### config.mk
export PLATFORM = asap7
export DESIGN_NAME = clock_sweep_sequencer
export DESIGN_NICKNAME = d
export VERILOG_FILES = /design/src/rtl/clock_sweep_sequencer.sv
export SDC_FILE = /design/constraint.sdc
export NUM_CORES = 1
export LEC_CHECK = 0
export BUFFER_PORTS_ARGS = -buffer_cell BUFx2_ASAP7_75t_R
export CAP_MARGIN = 10
export CELL_PAD_IN_SITES_DETAIL_PLACEMENT = 1
export CELL_PAD_IN_SITES_GLOBAL_PLACEMENT = 2
export CORE_AREA = 1.5 1.5 16.4 24
export CORNER = TC
export CTS_CLUSTER_SIZE = 10
export DETAILED_ROUTE_END_ITERATION = 10
export DIE_AREA = 0 0 17.9 25.5
export PLACE_DENSITY_LB_ADDON = 0.25
export SETUP_SLACK_MARGIN = 5.0
export SKIP_CTS_REPAIR_TIMING = 1
export SLEW_MARGIN = 40
export SYNTH_ARGS = -nofsm -noshare
export SYNTH_HDL_FRONTEND = slang
export SYNTH_SLANG_ARGS = --single-unit
export TNS_END_PERCENT = 50
### constraint.sdc
# times in ps, capacitances in fF
create_clock -name input_clock_i -period 440 [get_ports input_clock_i]
set_input_delay 44 -clock input_clock_i [delete_from_list [all_inputs] [get_ports input_clock_i]]
set_output_delay 44 -clock input_clock_i [all_outputs]
set_load 5 [all_outputs]
### src/rtl/clock_sweep_sequencer.sv
// ----------------------------------------------------------------------------
// clock_sweep_sequencer
//
// Steps a clock scaler through a small table of divisor values. Each table
// entry is held for a programmable number of scaled-clock ticks, and the sweep
// either stops after the last slot or wraps back to slot 0. A byte-wide
// register interface configures the table and controls the sweep.
//
// State table:
//   IDLE | not sequencing; divisor keeps whatever value it last had
//   LOAD | single cycle: drive table[slot] to the scaler, pulse divisor_load,
//        | reload the tick counter from HOLD
//   HOLD | count scaled-clock ticks; on terminal count advance, wrap or stop
//
// Register map (register_select_i):
//   0 SLOT_LO  W: latch low byte          R: table[slot_sel][7:0]
//   1 SLOT_HI  W: commit {data, lo} to    R: table[slot_sel][15:8]
//              table[slot_sel]
//   2 HOLD     R/W ticks per slot, 0 means 256
//   3 CONTROL  R/W bit0 run, bit1 loop, bits3:2 last_slot, bit7 irq_enable
//   4 STATUS   R: bit0 running, bits2:1 slot, bit7 irq_pending
//              W: any value clears irq_pending
//   5 SLOT_SEL R/W bits1:0
//   6,7        read as 0x00
//
// Ports:
//   input_clock_i      single clock, everything on its rising edge
//   reset_i            synchronous active-high reset
//   phi2_i             bus phase: low = read setup, high = write strobe
//   enabled_i          device selected
//   register_select_i  register index
//   rwb_i              0 = master writes, 1 = master reads
//   data_bus_r_i       write data from the master
//   data_bus_w_o       registered read data to the master
//   tick_i             one-cycle pulse per scaled-clock rising edge
//   divisor_o          registered divisor to the clock scaler
//   divisor_load_o     one-cycle pulse accompanying each new divisor
//   irq_o              irq_pending AND irq_enable
// ----------------------------------------------------------------------------
module clock_sweep_sequencer #(
    parameter int SLOTS = 4
) (
    input  logic        input_clock_i,
    input  logic        reset_i,
    input  logic        phi2_i,
    input  logic        enabled_i,
    input  logic [2:0]  register_select_i,
    input  logic        rwb_i,
    input  logic [7:0]  data_bus_r_i,
    output logic [7:0]  data_bus_w_o,
    input  logic        tick_i,
    output logic [15:0] divisor_o,
    output logic        divisor_load_o,
    output logic        irq_o
);

    typedef enum logic [1:0] {
        ST_IDLE = 2'd0,
        ST_LOAD = 2'd1,
        ST_HOLD = 2'd2
    } state_t;

    localparam logic [2:0] REG_SLOT_LO  = 3'd0;
    localparam logic [2:0] REG_SLOT_HI  = 3'd1;
    localparam logic [2:0] REG_HOLD     = 3'd2;
    localparam logic [2:0] REG_CONTROL  = 3'd3;
    localparam logic [2:0] REG_STATUS   = 3'd4;
    localparam logic [2:0] REG_SLOT_SEL = 3'd5;

    state_t      state_q,       state_d;
    logic [1:0]  slot_q,        slot_d;
    logic [1:0]  slot_sel_q,    slot_sel_d;
    logic [7:0]  latched_lo_q,  latched_lo_d;
    logic [15:0] slot_tbl_q [SLOTS];
    logic [15:0] slot_tbl_d [SLOTS];
    logic [15:0] divisor_q,     divisor_d;
    logic        div_load_q,    div_load_d;
    logic [7:0]  hold_reg_q,    hold_reg_d;
    logic        run_q,         run_d;
    logic        loop_q,        loop_d;
    logic [1:0]  last_slot_q,   last_slot_d;
    logic        irq_en_q,      irq_en_d;
    logic        irq_pend_q,    irq_pend_d;
    logic [7:0]  hold_cnt_q,    hold_cnt_d;
    logic [7:0]  rd_data_q,     rd_data_d;
    logic        phi2_q;

    logic        wr_strobe;
    logic        rd_active;
    logic        ctrl_wr;
    logic        running;
    logic [7:0]  rd_mux;

    // A write fires only on the first phi2-high cycle after a phi2-low cycle,
    // so holding phi2 high across several clocks still acts once.
    assign wr_strobe = enabled_i && !rwb_i && phi2_i && !phi2_q;
    assign rd_active = enabled_i && rwb_i && !phi2_i;
    assign ctrl_wr   = wr_strobe && (register_select_i == REG_CONTROL);
    assign running   = (state_q != ST_IDLE);

    always_comb begin
        rd_mux = 8'h00;
        case (register_select_i)
            REG_SLOT_LO:  rd_mux = slot_tbl_q[slot_sel_q][7:0];
            REG_SLOT_HI:  rd_mux = slot_tbl_q[slot_sel_q][15:8];
            REG_HOLD:     rd_mux = hold_reg_q;
            REG_CONTROL:  rd_mux = {irq_en_q, 3'b000, last_slot_q, loop_q, run_q};
            REG_STATUS:   rd_mux = {irq_pend_q, 4'b0000, slot_q, running};
            REG_SLOT_SEL: rd_mux = {6'b000000, slot_sel_q};
            default:      rd_mux = 8'h00;
        endcase
    end

    always_comb begin
        state_d      = state_q;
        slot_d       = slot_q;
        slot_sel_d   = slot_sel_q;
        latched_lo_d = latched_lo_q;
        slot_tbl_d   = slot_tbl_q;
        divisor_d    = divisor_q;
        div_load_d   = 1'b0;
        hold_reg_d   = hold_reg_q;
        run_d        = run_q;
        loop_d       = loop_q;
        last_slot_d  = last_slot_q;
        irq_en_d     = irq_en_q;
        irq_pend_d   = irq_pend_q;
        hold_cnt_d   = hold_cnt_q;
        rd_data_d    = rd_data_q;

        if (rd_active) begin
            rd_data_d = rd_mux;
        end

        if (wr_strobe) begin
            case (register_select_i)
                REG_SLOT_LO:  latched_lo_d = data_bus_r_i;
                REG_SLOT_HI:  slot_tbl_d[slot_sel_q] = {data_bus_r_i, latched_lo_q};
                REG_HOLD:     hold_reg_d = data_bus_r_i;
                REG_CONTROL: begin
                    run_d       = data_bus_r_i[0];
                    loop_d      = data_bus_r_i[1];
                    last_slot_d = data_bus_r_i[3:2];
                    irq_en_d    = data_bus_r_i[7];
                end
                REG_STATUS:   irq_pend_d = 1'b0;
                REG_SLOT_SEL: slot_sel_d = data_bus_r_i[1:0];
                default: ;
            endcase
        end

        // Sequencer. Any irq set below is assigned after the STATUS clear
        // above, so a same-cycle set wins.
        case (state_q)
            ST_IDLE: begin
                if (ctrl_wr && data_bus_r_i[0]) begin
                    slot_d  = 2'd0;
                    state_d = ST_LOAD;
                end
            end
            ST_LOAD: begin
                if (ctrl_wr && !data_bus_r_i[0]) begin
                    state_d = ST_IDLE;
                end else begin
                    divisor_d  = slot_tbl_q[slot_q];
                    div_load_d = 1'b1;
                    hold_cnt_d = hold_reg_q;
                    state_d    = ST_HOLD;
                end
            end
            ST_HOLD: begin
                if (ctrl_wr && !data_bus_r_i[0]) begin
                    state_d = ST_IDLE;
                end else if (tick_i) begin
                    // Counting down from 0 wraps to 255, so HOLD=0 spans 256 ticks.
                    hold_cnt_d = hold_cnt_q - 8'd1;
                    if (hold_cnt_q == 8'd1) begin
                        // last_slot may be lowered mid-sweep; treat any slot at or
                        // beyond it as the final one so slot never runs past 3.
                        if (slot_q < last_slot_q) begin
                            slot_d  = slot_q + 2'd1;
                            state_d = ST_LOAD;
                        end else if (loop_q) begin
                            slot_d     = 2'd0;
                            irq_pend_d = 1'b1;
                            state_d    = ST_LOAD;
                        end else begin
                            irq_pend_d = 1'b1;
                            run_d      = 1'b0;
                            state_d    = ST_IDLE;
                        end
                    end
                end
            end
            default: state_d = ST_IDLE;
        endcase
    end

    always_ff @(posedge input_clock_i) begin
        if (reset_i) begin
            state_q      <= ST_IDLE;
            slot_q       <= 2'd0;
            slot_sel_q   <= 2'd0;
            latched_lo_q <= 8'h00;
            for (int i = 0; i < SLOTS; i++) begin
                slot_tbl_q[i] <= 16'h0002;
            end
            divisor_q    <= 16'h0002;
            div_load_q   <= 1'b0;
            hold_reg_q   <= 8'h01;
            run_q        <= 1'b0;
            loop_q       <= 1'b0;
            last_slot_q  <= 2'd0;
            irq_en_q     <= 1'b0;
            irq_pend_q   <= 1'b0;
            hold_cnt_q   <= 8'h00;
            rd_data_q    <= 8'h00;
        end else begin
            state_q      <= state_d;
            slot_q       <= slot_d;
            slot_sel_q   <= slot_sel_d;
            latched_lo_q <= latched_lo_d;
            slot_tbl_q   <= slot_tbl_d;
            divisor_q    <= divisor_d;
            div_load_q   <= div_load_d;
            hold_reg_q   <= hold_reg_d;
            run_q        <= run_d;
            loop_q       <= loop_d;
            last_slot_q  <= last_slot_d;
            irq_en_q     <= irq_en_d;
            irq_pend_q   <= irq_pend_d;
            hold_cnt_q   <= hold_cnt_d;
            rd_data_q    <= rd_data_d;
        end
    end

    // Phase history for write-edge detection; it just mirrors the bus.
    always_ff @(posedge input_clock_i) begin
        phi2_q <= phi2_i;
    end

    assign data_bus_w_o   = rd_data_q;
    assign divisor_o      = divisor_q;
    assign divisor_load_o = div_load_q;
    assign irq_o          = irq_pend_q && irq_en_q;

endmodule

---- Word level (Yosys, flattened, before mapping) ----
Index checks and enable logic that the tools add are counted.
cells by class
  bitwise gates (word level) .............. 4
  equality and inequality tests ........... 16
  multiplexer cells ....................... 45
  reduce and logical (&&, ||, !) cells .... 29
  add/subtract/negate cells ............... 2
  order comparisons ....................... 4
operators by type and width
  kind                                                                   count
  16-bit two-way mux                                                     5
  16-bit binary-select mux with 2-bit select                             2
  64-bit bitwise mux                                                     1
  8-bit case mux with 6 select lines                                     1
  16-bit demux with 2-bit select                                         1
  8-bit two-way mux                                                      3
  2-bit two-way mux                                                      11
  1-bit two-way mux                                                      18
  8-bit case mux with 2 select lines                                     1
  2-bit AND reduction                                                    6
  1-bit logical AND                                                      10
  2-bit != test, second input constant                                   5
  3-bit != test, second input constant                                   3
  8-bit by 1-bit equality test with 1-bit output, second input constant  1
  8-bit by 1-bit subtractor with 8-bit output, second input constant     1
  3-bit by 2-bit equality test with 1-bit output, second input constant  2
  3-bit equality test, second input constant                             2
  3-bit greater-or-equal comparator, second input constant               2
  2-bit NOT with 3-bit output                                            2
  2-bit case mux with 3 select lines                                     1
  6-bit AND reduction                                                    1
  2-bit nonzero test                                                     3
  1-bit zero test                                                        4
  2-bit case mux with 2 select lines                                     1
  other kinds (12)                                                       13
word-level totals
  register bits after elaboration ......... 126
  output and inout port bits .............. 26
  input port bits ......................... 17

---- Logic depth before layout (Yosys ltp) ----
Gate-level depths: netlist of the first run.
  depth in word-level cells ............... 11
  depth in mapped cells ................... 8
  mapped depth without buffers ............ 6

==> metrics.md, run 1 <==
| Metric | Value |
|---|---|
| Post-DP HPWL | `1890 um` |
| Placed cell area | `101 um^2` |
| Worst path max stage delay | `101 ps` |
| H-Tree Depth | `4` |
| Comb pwr share | `3.8%` |
| CTS max path bufs | `2` |
| Async SR Flop Fraction | `0%` |
| Outcome | `complete, no violations` |
| Worst Setup Path Type | `flip-flop to flip-flop` |
| DR WL/cell | `2.76 um` |
| Drt pass-1 iters | `4` |
| Share of layout cells above drive strength 1 | `36.0%` |
| Clk pwr share | `58.5%` |
| Worst-path cell chain | `INVx1 > OA211x2 > AO21x1 > OA211x2` |
| Hold Vio Cnt, Final | `0` |
| CP Data Required Time | `511 ps` |
| Hold path depth | `2` |
| Synthesis-to-layout area growth | `11.9%` |
| DR iter-0 viols | `147` |
| Element type at the critical path end | `flip-flop` |
| Max-slew headroom | `48.1%` |
| Root buffer cell | `BUFx8` |
| Setup Skew | `7.07 ps` |
| Skew-Pair Late Insertion Delay | `81 ps` |
| Hold Crit Endpoint | `hold_reg_q[5]` |
| # DRC | `0` |
| GPL Wtd Cong | `0.556` |
| Avg Inst Size Synth | `0.124 um^2` |
| CP max FO | `16` |
| Core ar. | `329 um^2` |
| FF-to-FF End | `divisor_o[3]` |
| Buffers on Ports | `42` |
| Vias per inst | `7.36` |
| Starting Density | `29.7%` |
| Die H | `25.5 um` |
| Routed Antenna Nets | `0` |
| Seq/Total Area, Yosys | `37.6%` |
| Mapped Cells | `786` |
| Final min period | `335 ps` |
| Die X | `17.9 um` |
| PD cells | `8410 mW/mm^2` |
| Global route overflow | `0` |
| Die ar. | `456 um^2` |
| Peak VDD IR | `0.00376 V` |
| Total track usage | `7.23%` |
| Sw Ratio | `20.7%` |
| Top-area cell type share of the netlist area | `37.6%` |
| Via count | `7,177` |
| Flops & latches, synth | `126` |
| Startpoint types | `flip-flop` |
| Hold_sp | `data_bus_r_i[5]` |
| P_int | `729 uW` |
| Max-cap violations | `0` |
| Finished Cell Area | `109 um^2` |
| RSZ-0062 raised after global routing | `no` |
| Max Slew Vio Count | `0` |
| Core Util, Final | `33.3%` |
| R2R Path Start | `slot_q[0]` |
| Final WL | `2690 um` |
| CTS Buf Count | `17` |
| Predominant post-synthesis flop cell | `DFFHQNx1` |
| Sink Count | `126` |
| Worst-Margin Slew | `166 ps` |
| Synth cell types | `37` |
| Max frequency | `2.99 GHz` |
| Final setup viols | `0` |
| Clock-pin slew on the worst setup and hold paths | `13 ps` |
| Synthesized area | `97.7 um^2` |
| Final nets | `815` |
| YS warnings | `1` |
| Final worst path period share | `76.1%` |
| Switch Pwr | `190 uW` |
| First-pass GRT wire length | `4030 um` |
| Top cells by area, synth | `DFFHQNx1 38%, OA211x2 18%, NAND2x1 14%` |
| Yosys top cell by area | `DFFHQNx1` |
| Sequential power share | `37.7%` |
| Sum of negative setup slack | `0 ps` |
| Pin count of the biggest net entering global routing | `88` |
| Slowest-stage cell, CP | `DFFHQNx1` |
| Std-Cell Rows | `82` |
| Ant. Diodes | `0` |
| P_leak | `0.113 uW` |
| HP Class | `input pin to flip-flop` |
| Crit path top cell by count | `OA211x2` |
| R2r setup slk | `105 ps` |
| Synthesized net count | `803` |
| IO Count | `43` |
| Vias in the first global route | `6,898` |
| Reg2Reg Depth | `4` |
| CTS tree | `built` |
| Critical path arrival | `406 ps` |
cells in the mapped netlist, types with 2 or more instances:
cell type,instances
BUFx2,36
AOI22x1,2
NAND2x2,2
OAI21x1,2
INVx1,86
BUFx3,12
AND3x1,18
AND5x1,2
OA21x2,20
AO21x1,55
OR2x2,10
OA211x2,153
AOI211x1,3
BUFx4f,2
AND4x1,4
OR4x1,4
AO221x1,4
AO32x1,4
AOI21x1,5
OAI22x1,5
OR4x2,2
OR3x1,21
NAND2x1,158
DFFHQNx1,126
INVx2,4
AND2x2,9
NAND3x1,2
BUFx6f,8
NOR2x1,19
critical path: cells and delay by family, from the launching register on:
kind | cells | cell delay [ps]
buffers and inverters | 1 | 81
AOI/OAI and AO/OA | 3 | 138
DFF | 1 | 101
final cells by class:
class,count,area (um^2)
timing repair buffer,52,4.08
sequential,126,36.8
multi-input combinational,510,51.6
tap,164,4.78
clock inverter,4,0.321
clock buffer,28,7.71
fill,1858,219
inverter,91,4.08
worst max-delay path by stage:
stage,startpoint,endpoint,slack (ps)
after floorplan,hold_cnt_q[6],slot_q[1],184
after global routing,slot_q[0],divisor_o[3],94
final,slot_q[0],divisor_o[3],105
after detailed placement,register_select_i[1],slot_tbl_q[33],98
after global placement,register_select_i[1],slot_tbl_q[33],102
after CTS,slot_q[0],divisor_o[3],106
cells by family after synthesis:
family,after synthesis,share of synthesized area [%]
compound gates,254,28.9
simple gates,255,23.7
buf+inv,150,9.62
xor+xnor,1,0.164
flops,126,37.6
state kept, by name, summed over array words and instances, names as in the netlist, 2 cells and up:
signal,cells
last_slot_q,2
slot_q,2
slot_sel_q,2
slot_tbl_q,64
latched_lo_q,8
data_bus_w_o,8
divisor_o,16
hold_cnt_q,8
state_q,2
hold_reg_q,8
per-stage QoR:
stage	instances	hold WS [ps]	power, uW	setup WS (ps)
floorplan	786	33.4	380	184
global placement	941	56.0	390	102
detailed placement	941	56.8	390	97.5
CTS	973	-27.8	925	106
global route	975	7.79	939	93.9
finish	975	10.5	920	105
per-layer routing:
| metal | routed length (um) | vias to the layer above | share of wire [%] | GRT usage [%] |
|---|---|---|---|---|
| M7 | 0 | - | 0 | 0 |
| M6 | 0 | 0 | 0 | 0 |
| M5 | 59 | 0 | 2.2 | 1.85 |
| M4 | 106 | 46 | 3.9 | 1.72 |
| M3 | 1510 | 230 | 56 | 16.8 |
| M2 | 1010 | 4149 | 38 | 14.3 |
| M1 | - | 2752 | - | - |
layout by cell type, fill, tap and decap left out, types with 5 or more instances in the layout:
| cell type | n |
|---|---|
| AND2x2 | 9 |
| AND3x1 | 18 |
| AO21x1 | 55 |
| AOI21x1 | 5 |
| BUFx10 | 6 |
| BUFx16f | 16 |
| BUFx2 | 45 |
| BUFx3 | 5 |
| DFFHQNx1 | 124 |
| INVx1 | 85 |
| INVx2 | 5 |
| NAND2x1 | 158 |
| NOR2x1 | 19 |
| OA211x2 | 153 |
| OA21x2 | 20 |
| OAI22x1 | 5 |
| OR2x2 | 10 |
| OR3x1 | 21 |
power groups by stage:
stage | Combinational, uW | Clock [uW] | Sequential (uW)
2_1_floorplan | 24.7 | 0 | 355
3_3_place_gp | 34.3 | 0 | 356
3_5_place_dp | 34.6 | 0 | 356
4_1_cts | 34.7 | 543 | 347
5_1_grt | 36.5 | 556 | 346
6_report | 34.5 | 538 | 347
Power figures use the tool's default switching activity.
==> run 2, diff against run 1 <==
--- a/config.mk
+++ b/config.mk
@@ -5,6 +5,7 @@
 export SDC_FILE = /design/constraint.sdc
 export NUM_CORES = 1
 export LEC_CHECK = 0
+export ABC_AREA = 1
 export BUFFER_PORTS_ARGS = -buffer_cell BUFx2_ASAP7_75t_R
 export CAP_MARGIN = 10
 export CELL_PAD_IN_SITES_DETAIL_PLACEMENT = 1
==> constraint.sdc (replaced) <==
# times in ps, capacitances in fF
create_clock -name input_clock_i -period 330 [get_ports input_clock_i]
set_input_delay 33 -clock input_clock_i [delete_from_list [all_inputs] [get_ports input_clock_i]]
set_output_delay 33 -clock input_clock_i [all_outputs]
set_load 5 [all_outputs]
==> run 2 against run 1 <==
  * Largest power group unchanged
  * Worst setup slack lost 74 ps
  * Fmax rose by 12%
  * Total power increased by 43%
  * Via count decreased by 0.75%
  * Routed wire length increased by 3.7%
  * Synthesized area rose by 0.42%
  * Die area stayed put
  * Design area increased by 3.6%
==> metrics.md, run 2 <==
| Metric | Value |
|---|---|
| Outcome | `complete, no violations` |
| Global route overflow | `0` |
| Share of layout cells above drive strength 1 | `28.7%` |
| Element type at the critical path end | `flip-flop` |
| Synthesis-to-layout area growth | `15.4%` |
| Max-slew headroom | `53.5%` |
| Final min period | `299 ps` |
| Synth cell types | `30` |
| HP Class | `input pin to flip-flop` |
| Clock-pin slew on the worst setup and hold paths | `13 ps` |
| Routed Antenna Nets | `0` |
| Tot Pwr | `1310 uW` |
| Post-DP HPWL | `1980 um` |
| Final nets | `871` |
| Top Family by Delay on Critical Path | `simple AND/OR/NAND/NOR gates` |
| First-pass GRT wire length | `4120 um` |
| Commonest non-fill, non-tap cell in the layout | `AO21x1` |
| Critical path arrival | `367 ps` |
| Core ar. | `329 um^2` |
| Peak VDD IR | `0.00498 V` |
| IO Count | `43` |
| Sink Count | `126` |
| DR iter-0 viols | `69` |
| Vias per inst | `6.91` |
| Hold path depth | `2` |
| Std-Cell Rows | `82` |
| Sequential power share | `36.2%` |
| P_leak | `0.111 uW` |
| Buffers on Ports | `42` |
| Max-cap violations | `0` |
| CTS Buf Count | `17` |
| CTS max path bufs | `2` |
| Worst Setup SP | `phi2_q` |
| GPL Wtd Cong | `0.553` |
| Most numerous cell in the Yosys netlist | `AO21x1` |
| CTS tree | `built` |
| Max Slew Vio Count | `0` |
| Die H | `25.5 um` |
| Die ar. | `456 um^2` |
| Worst-Margin Slew | `149 ps` |
| Final worst path period share | `90.5%` |
| Reg2Reg Depth | `9` |
| Most instantiated cells after synthesis | `137 x AO21x1, 129 x INVx1, 126 x DFFHQNx1, 96 x OA21x2, 67 x AOI21x1` |
| CP Data Required Time | `398 ps` |
| Worst-path cell chain | `NAND2x1 > NOR2x2 > NAND2x2 > NOR2x2 > NOR2x2 > INVx2 > BUFx3 > NAND2x1 > AOI21x1` |
| Switch Pwr | `323 uW` |
| Hold_sp | `data_bus_r_i[1]` |
| Comb pwr share | `8.8%` |
| H-Tree Depth | `4` |
| Hold Vio Cnt, Final | `0` |
| Top-area cell type share of the netlist area | `37.4%` |
| Sw Ratio | `24.6%` |
| Total track usage | `7.57%` |
| Pin count of the biggest net entering global routing | `68` |
| Ant. Diodes | `0` |
| Sum of negative setup slack | `0 ps` |
| Root buffer cell | `BUFx8` |
| Worst path max stage delay | `51 ps` |
| WP depth | `9` |
| Skew-Pair Late Insertion Delay | `83 ps` |
| PD cells | `11,600 mW/mm^2` |
| Seq/Total Area, Yosys | `37.4%` |
| Final WL | `2790 um` |
| Largest register FFs | `64` |
| Hold Crit Endpoint | `latched_lo_q[1]` |
| Top cells by area, synth | `DFFHQNx1 37%, AO21x1 12%, OA21x2 10%` |
| DR WL/cell | `2.71 um` |
| Flops & latches, synth | `126` |
| Top reg by flops | `slot_tbl_q` |
| FF-to-FF End | `divisor_o[2]` |
| Mapped Cells | `811` |
| Avg Inst Size Synth | `0.121 um^2` |
| Via count | `7,123` |
| Drt pass-1 iters | `3` |
| CP Buf/Inv Count | `2` |
| RSZ-0062 raised after global routing | `no` |
| Vias in the first global route | `6,778` |
| Setup Skew | `9.54 ps` |
| Clk pwr share | `55.0%` |
| Async SR Flop Fraction | `0%` |
| Worst Setup Path Type | `flip-flop to flip-flop` |
| R2R Path Start | `phi2_q` |
| Max frequency | `3.35 GHz` |
| Crit path top cell by count | `NOR2x2` |
| Most frequent cells in the layout | `137 x AO21x1, 128 x INVx1, 126 x DFFHQNx1` |
| Synthesized area | `98.1 um^2` |
| # DRC | `0` |
| Final setup viols | `0` |
| CP max FO | `20` |
| Die X | `17.9 um` |
| Startpoint types | `flip-flop` |
| P_int | `989 uW` |
| YS warnings | `1` |
| Slowest-stage cell, CP | `DFFHQNx1` |
| Synthesized net count | `828` |
| R2r setup slk | `31 ps` |
| Predominant post-synthesis flop cell | `DFFHQNx1` |
| Starting Density | `29.8%` |
| Yosys top cell by area | `DFFHQNx1` |
-- run 2: changes by cell type in the layout (fill, tap and decap cells not counted), sizes merged, moves of 9 or more --
cell,previous run,this run
OA211,153,10
NAND2,160,59
AO21,55,137
OA21,20,96
AOI21,5,67
INV,95,145
AO22,1,32
OAI21,2,23
OR3,21,0
BUF,80,99
OR2,10,1
-- run 2: worst max-delay path by stage --
stage / to / slack (ps)
finish: divisor_o[2] / 31
global route: divisor_o[2] / 20
CTS: divisor_o[2] / 30
detailed placement: divisor_o[2] / 34
global placement: divisor_o[3] / 38
floorplan: divisor_o[10] / 69
-- run 2: kinds of logic (layout without fill, tap and decap cells) --
logic type | Yosys count | in the layout | synth area share (%)
compound gates | 372 | 372 | 39.5
xor+xnor | 4 | 4 | 0.654
fa+ha+maj | 1 | 1 | 0.134
buf+inv | 189 | 245 | 10.4
flops | 126 | 126 | 37.4
simple gates | 119 | 119 | 11.9
-- run 2: metrics by stage --
| stage | instances | setup WS, ps | utilization (%) | hold slack, ps | cell area [um^2] |
|---|---|---|---|---|---|
| floorplan | 811 | 68.6 | - | 22.4 | 98.1 |
| global placement | 991 | 38.5 | 31.7 | 44.4 | 104 |
| detailed placement | 991 | 34.3 | 31.7 | 44.6 | 104 |
| CTS | 1023 | 29.6 | 34.3 | -43.5 | 113 |
| global route | 1031 | 19.8 | 34.4 | 0.0116 | 113 |
| finish | 1031 | 31.2 | 34.4 | 2.14 | 113 |
-- run 2: power by group through the flow --
stage / clock, uW / sequential, uW / combinational (uW)
2_1_floorplan: 0 / 487 / 94.0
3_3_place_gp: 0 / 488 / 114
3_5_place_dp: 0 / 488 / 115
4_1_cts: 731 / 476 / 115
5_1_grt: 746 / 475 / 121
6_report: 722 / 475 / 115
-- run 2: layer usage --
| metal | global-route usage [%] | wire, um | share of wire (%) | up-vias |
|---|---|---|---|---|
| M3 | 17.3 | 1550 | 56 | 220 |
| M7 | 0 | 0 | 0 | - |
| M6 | 0 | 0 | 0 | 0 |
| M1 | - | - | - | 2800 |
| M5 | 2.09 | 65 | 2.3 | 0 |
| M4 | 1.72 | 115 | 4.1 | 49 |
| M2 | 15.3 | 1060 | 38 | 4054 |
-- run 2: cell type report --
type,instances,area (um^2)
clock buffer,22,7.03
inverter,136,6.07
multi-input combinational,496,51.2
timing repair buffer,77,6.18
clock inverter,10,1.22
sequential,126,36.7
tap,164,4.78
fill,1946,216
==> run 3, diff against run 2 <==
--- a/config.mk
+++ b/config.mk
@@ -10,11 +10,11 @@
 export CAP_MARGIN = 10
 export CELL_PAD_IN_SITES_DETAIL_PLACEMENT = 1
 export CELL_PAD_IN_SITES_GLOBAL_PLACEMENT = 2
-export CORE_AREA = 1.5 1.5 16.4 24
+export CORE_AREA = 1.5 1.5 16.9 23.2
 export CORNER = TC
 export CTS_CLUSTER_SIZE = 10
 export DETAILED_ROUTE_END_ITERATION = 10
-export DIE_AREA = 0 0 17.9 25.5
+export DIE_AREA = 0 0 18.4 24.7
 export PLACE_DENSITY_LB_ADDON = 0.25
 export SETUP_SLACK_MARGIN = 5.0
 export SKIP_CTS_REPAIR_TIMING = 1
==> run 3 against run 2 <==
  * Largest cell class unchanged
  * Routed wire length fell by 0.86%
  * Die area shrank 0.43%
  * Design area up 0.62%
  * Cell count is 0.19% lower
  * Count of clock-buffer cells in the layout grew 7
  * Via count rose by 0.69%
  * Utilization grew 0.39 points
  * Critical path depth decreased by 2
  * Non-clock buffer count increased by 4
==> metrics.md, run 3 (same netlist as run 2, synthesis figures left out) <==
| Metric | Value |
|---|---|
| Synthesis-to-layout area growth | `16.1%` |
| Max frequency | `3.38 GHz` |
| Most frequent cells in the layout | `137 x AO21x1, 128 x INVx1, 126 x DFFHQNx1` |
| Post-DP HPWL | `1960 um` |
| CTS max path bufs | `2` |
| Share of layout cells above drive strength 1 | `29.0%` |
| Slowest-stage cell, CP | `INVx2` |
| Setup Skew | `6.89 ps` |
| DR WL/cell | `2.69 um` |
| Global route overflow | `0` |
| Skew-Pair Late Insertion Delay | `79 ps` |
| Die ar. | `454 um^2` |
| Max-slew headroom | `62.6%` |
| Element type at the critical path end | `flip-flop` |
| P_leak | `0.113 uW` |
| Finished Cell Area | `114 um^2` |
| Routed Antenna Nets | `0` |
| Die H | `24.7 um` |
| Hold Vio Cnt, Final | `0` |
| Root buffer cell | `BUFx8` |
| Core Util, Final | `34.8%` |
| Peak VDD IR | `0.00465 V` |
| Worst path max stage delay | `53 ps` |
| Worst-Margin Slew | `120 ps` |
| GPL Wtd Cong | `0.558` |
| CP Data Required Time | `400 ps` |
| Hold slack final | `5.23 ps` |
| Buffers on Ports | `42` |
| Total track usage | `7.41%` |
| Pin count of the biggest net entering global routing | `68` |
| Worst-path cell chain | `NAND2x1 > INVx1 > NAND2x1 > NOR2x2 > NAND2x2 > INVx2 > OA21x2` |
| Final WL | `2770 um` |
| CTS tree | `built` |
| Final min period | `296 ps` |
| HP Class | `input pin to flip-flop` |
| R2r setup slk | `34 ps` |
| Top reg by flops | `slot_tbl_q` |
| Max-cap violations | `0` |
| Critical Path End | `slot_tbl_q[60]` |
| Max Slew Vio Count | `0` |
| RSZ-0062 raised after global routing | `no` |
| Sink Count | `126` |
| DR iter-0 viols | `97` |
| Sum of negative setup slack | `0 ps` |
| Die X | `18.4 um` |
| CP max FO | `16` |
| Starting Density | `30.0%` |
| Core ar. | `327 um^2` |
| Largest register FFs | `64` |
| Ant. Diodes | `0` |
| Startpoint types | `flip-flop` |
| Critical path arrival | `365 ps` |
| H-Tree Depth | `4` |
| Final setup viols | `0` |
| Final nets | `875` |
| IO Count | `43` |
| Final worst path period share | `89.5%` |
| Reg2Reg Depth | `7` |
| Placed cell area | `105 um^2` |
| Vias in the first global route | `6,873` |
| Outcome | `complete, no violations` |
| CTS Buf Count | `17` |
| Tot Pwr | `1340 uW` |
| Clock-pin slew on the worst setup and hold paths | `12 ps` |
| Worst Setup SP | `phi2_q` |
| # DRC | `0` |
| R2R Path Start | `phi2_q` |
| Vias per inst | `6.97` |
| FF-to-FF End | `slot_tbl_q[60]` |
| First-pass GRT wire length | `4080 um` |
| PD cells | `11,700 mW/mm^2` |
| Worst Setup Path Type | `flip-flop to flip-flop` |
| Crit path top cell by count | `NAND2x1` |
| Commonest non-fill, non-tap cell in the layout | `AO21x1` |
| Std-Cell Rows | `79` |
| Via count | `7,172` |
| Drt pass-1 iters | `4` |
[run 3: cell count changes in the layout (fill, tap and decap cells not counted), sizes merged]
| cell | change |
|---|---|
| BUF | +11 |
| CKINVDC | -1 |
| INV | -6 |
[run 3: metrics by stage]
stage / worst slack [ps] / instances
after floorplan: 68.6 / 811
after global placement: 34.2 / 987
after detailed placement: 32.1 / 987
after CTS: 26.6 / 1019
after global routing: 19.1 / 1029
final: 34.5 / 1029
[run 3: metal layers]
layer	GRT usage (%)	wire [um]
M7	0	0
M6	0	0
M5	2.22	72
M4	1.46	91
M3	17.1	1540
M2	14.7	1060
[run 3: how the worst min path moves through the flow]
stage | from | to | slack, ps | cells after the start
after floorplan | phi2_i | phi2_q | 22 | 0
after global placement | phi2_i | phi2_q | 44 | 1
after detailed placement | phi2_i | phi2_q | 44 | 1
after CTS | phi2_i | phi2_q | -43 | 1
after global routing | reset_i | divisor_o[2] | 3 | 3
final | reset_i | divisor_o[2] | 5 | 3
[run 3: worst max-delay path: cells and delay by family, from the launching register on]
kind | cells | cell delay (ps)
buf+inv | 2 | 67
compound gates | 1 | 39
simple gates | 4 | 122
flops | 1 | 50
[run 3: layout make-up]
| class | instances | area [um^2] |
|---|---|---|
| tap | 158 | 4.61 |
| sequential | 126 | 36.7 |
| timing repair buffer | 81 | 7.04 |
| multi-input combinational | 496 | 51.2 |
| inverter | 136 | 6.07 |
| clock inverter | 3 | 0.248 |
| clock buffer | 29 | 8.02 |
| fill | 1892 | 213 |
[run 3: power breakdown]
group	internal, uW	switching [uW]	leakage, uW
sequential	468	7.49	0.0276
clock	516	226	0.0128
combinational	48.7	69.6	0.0724
total	1030	303	0.113
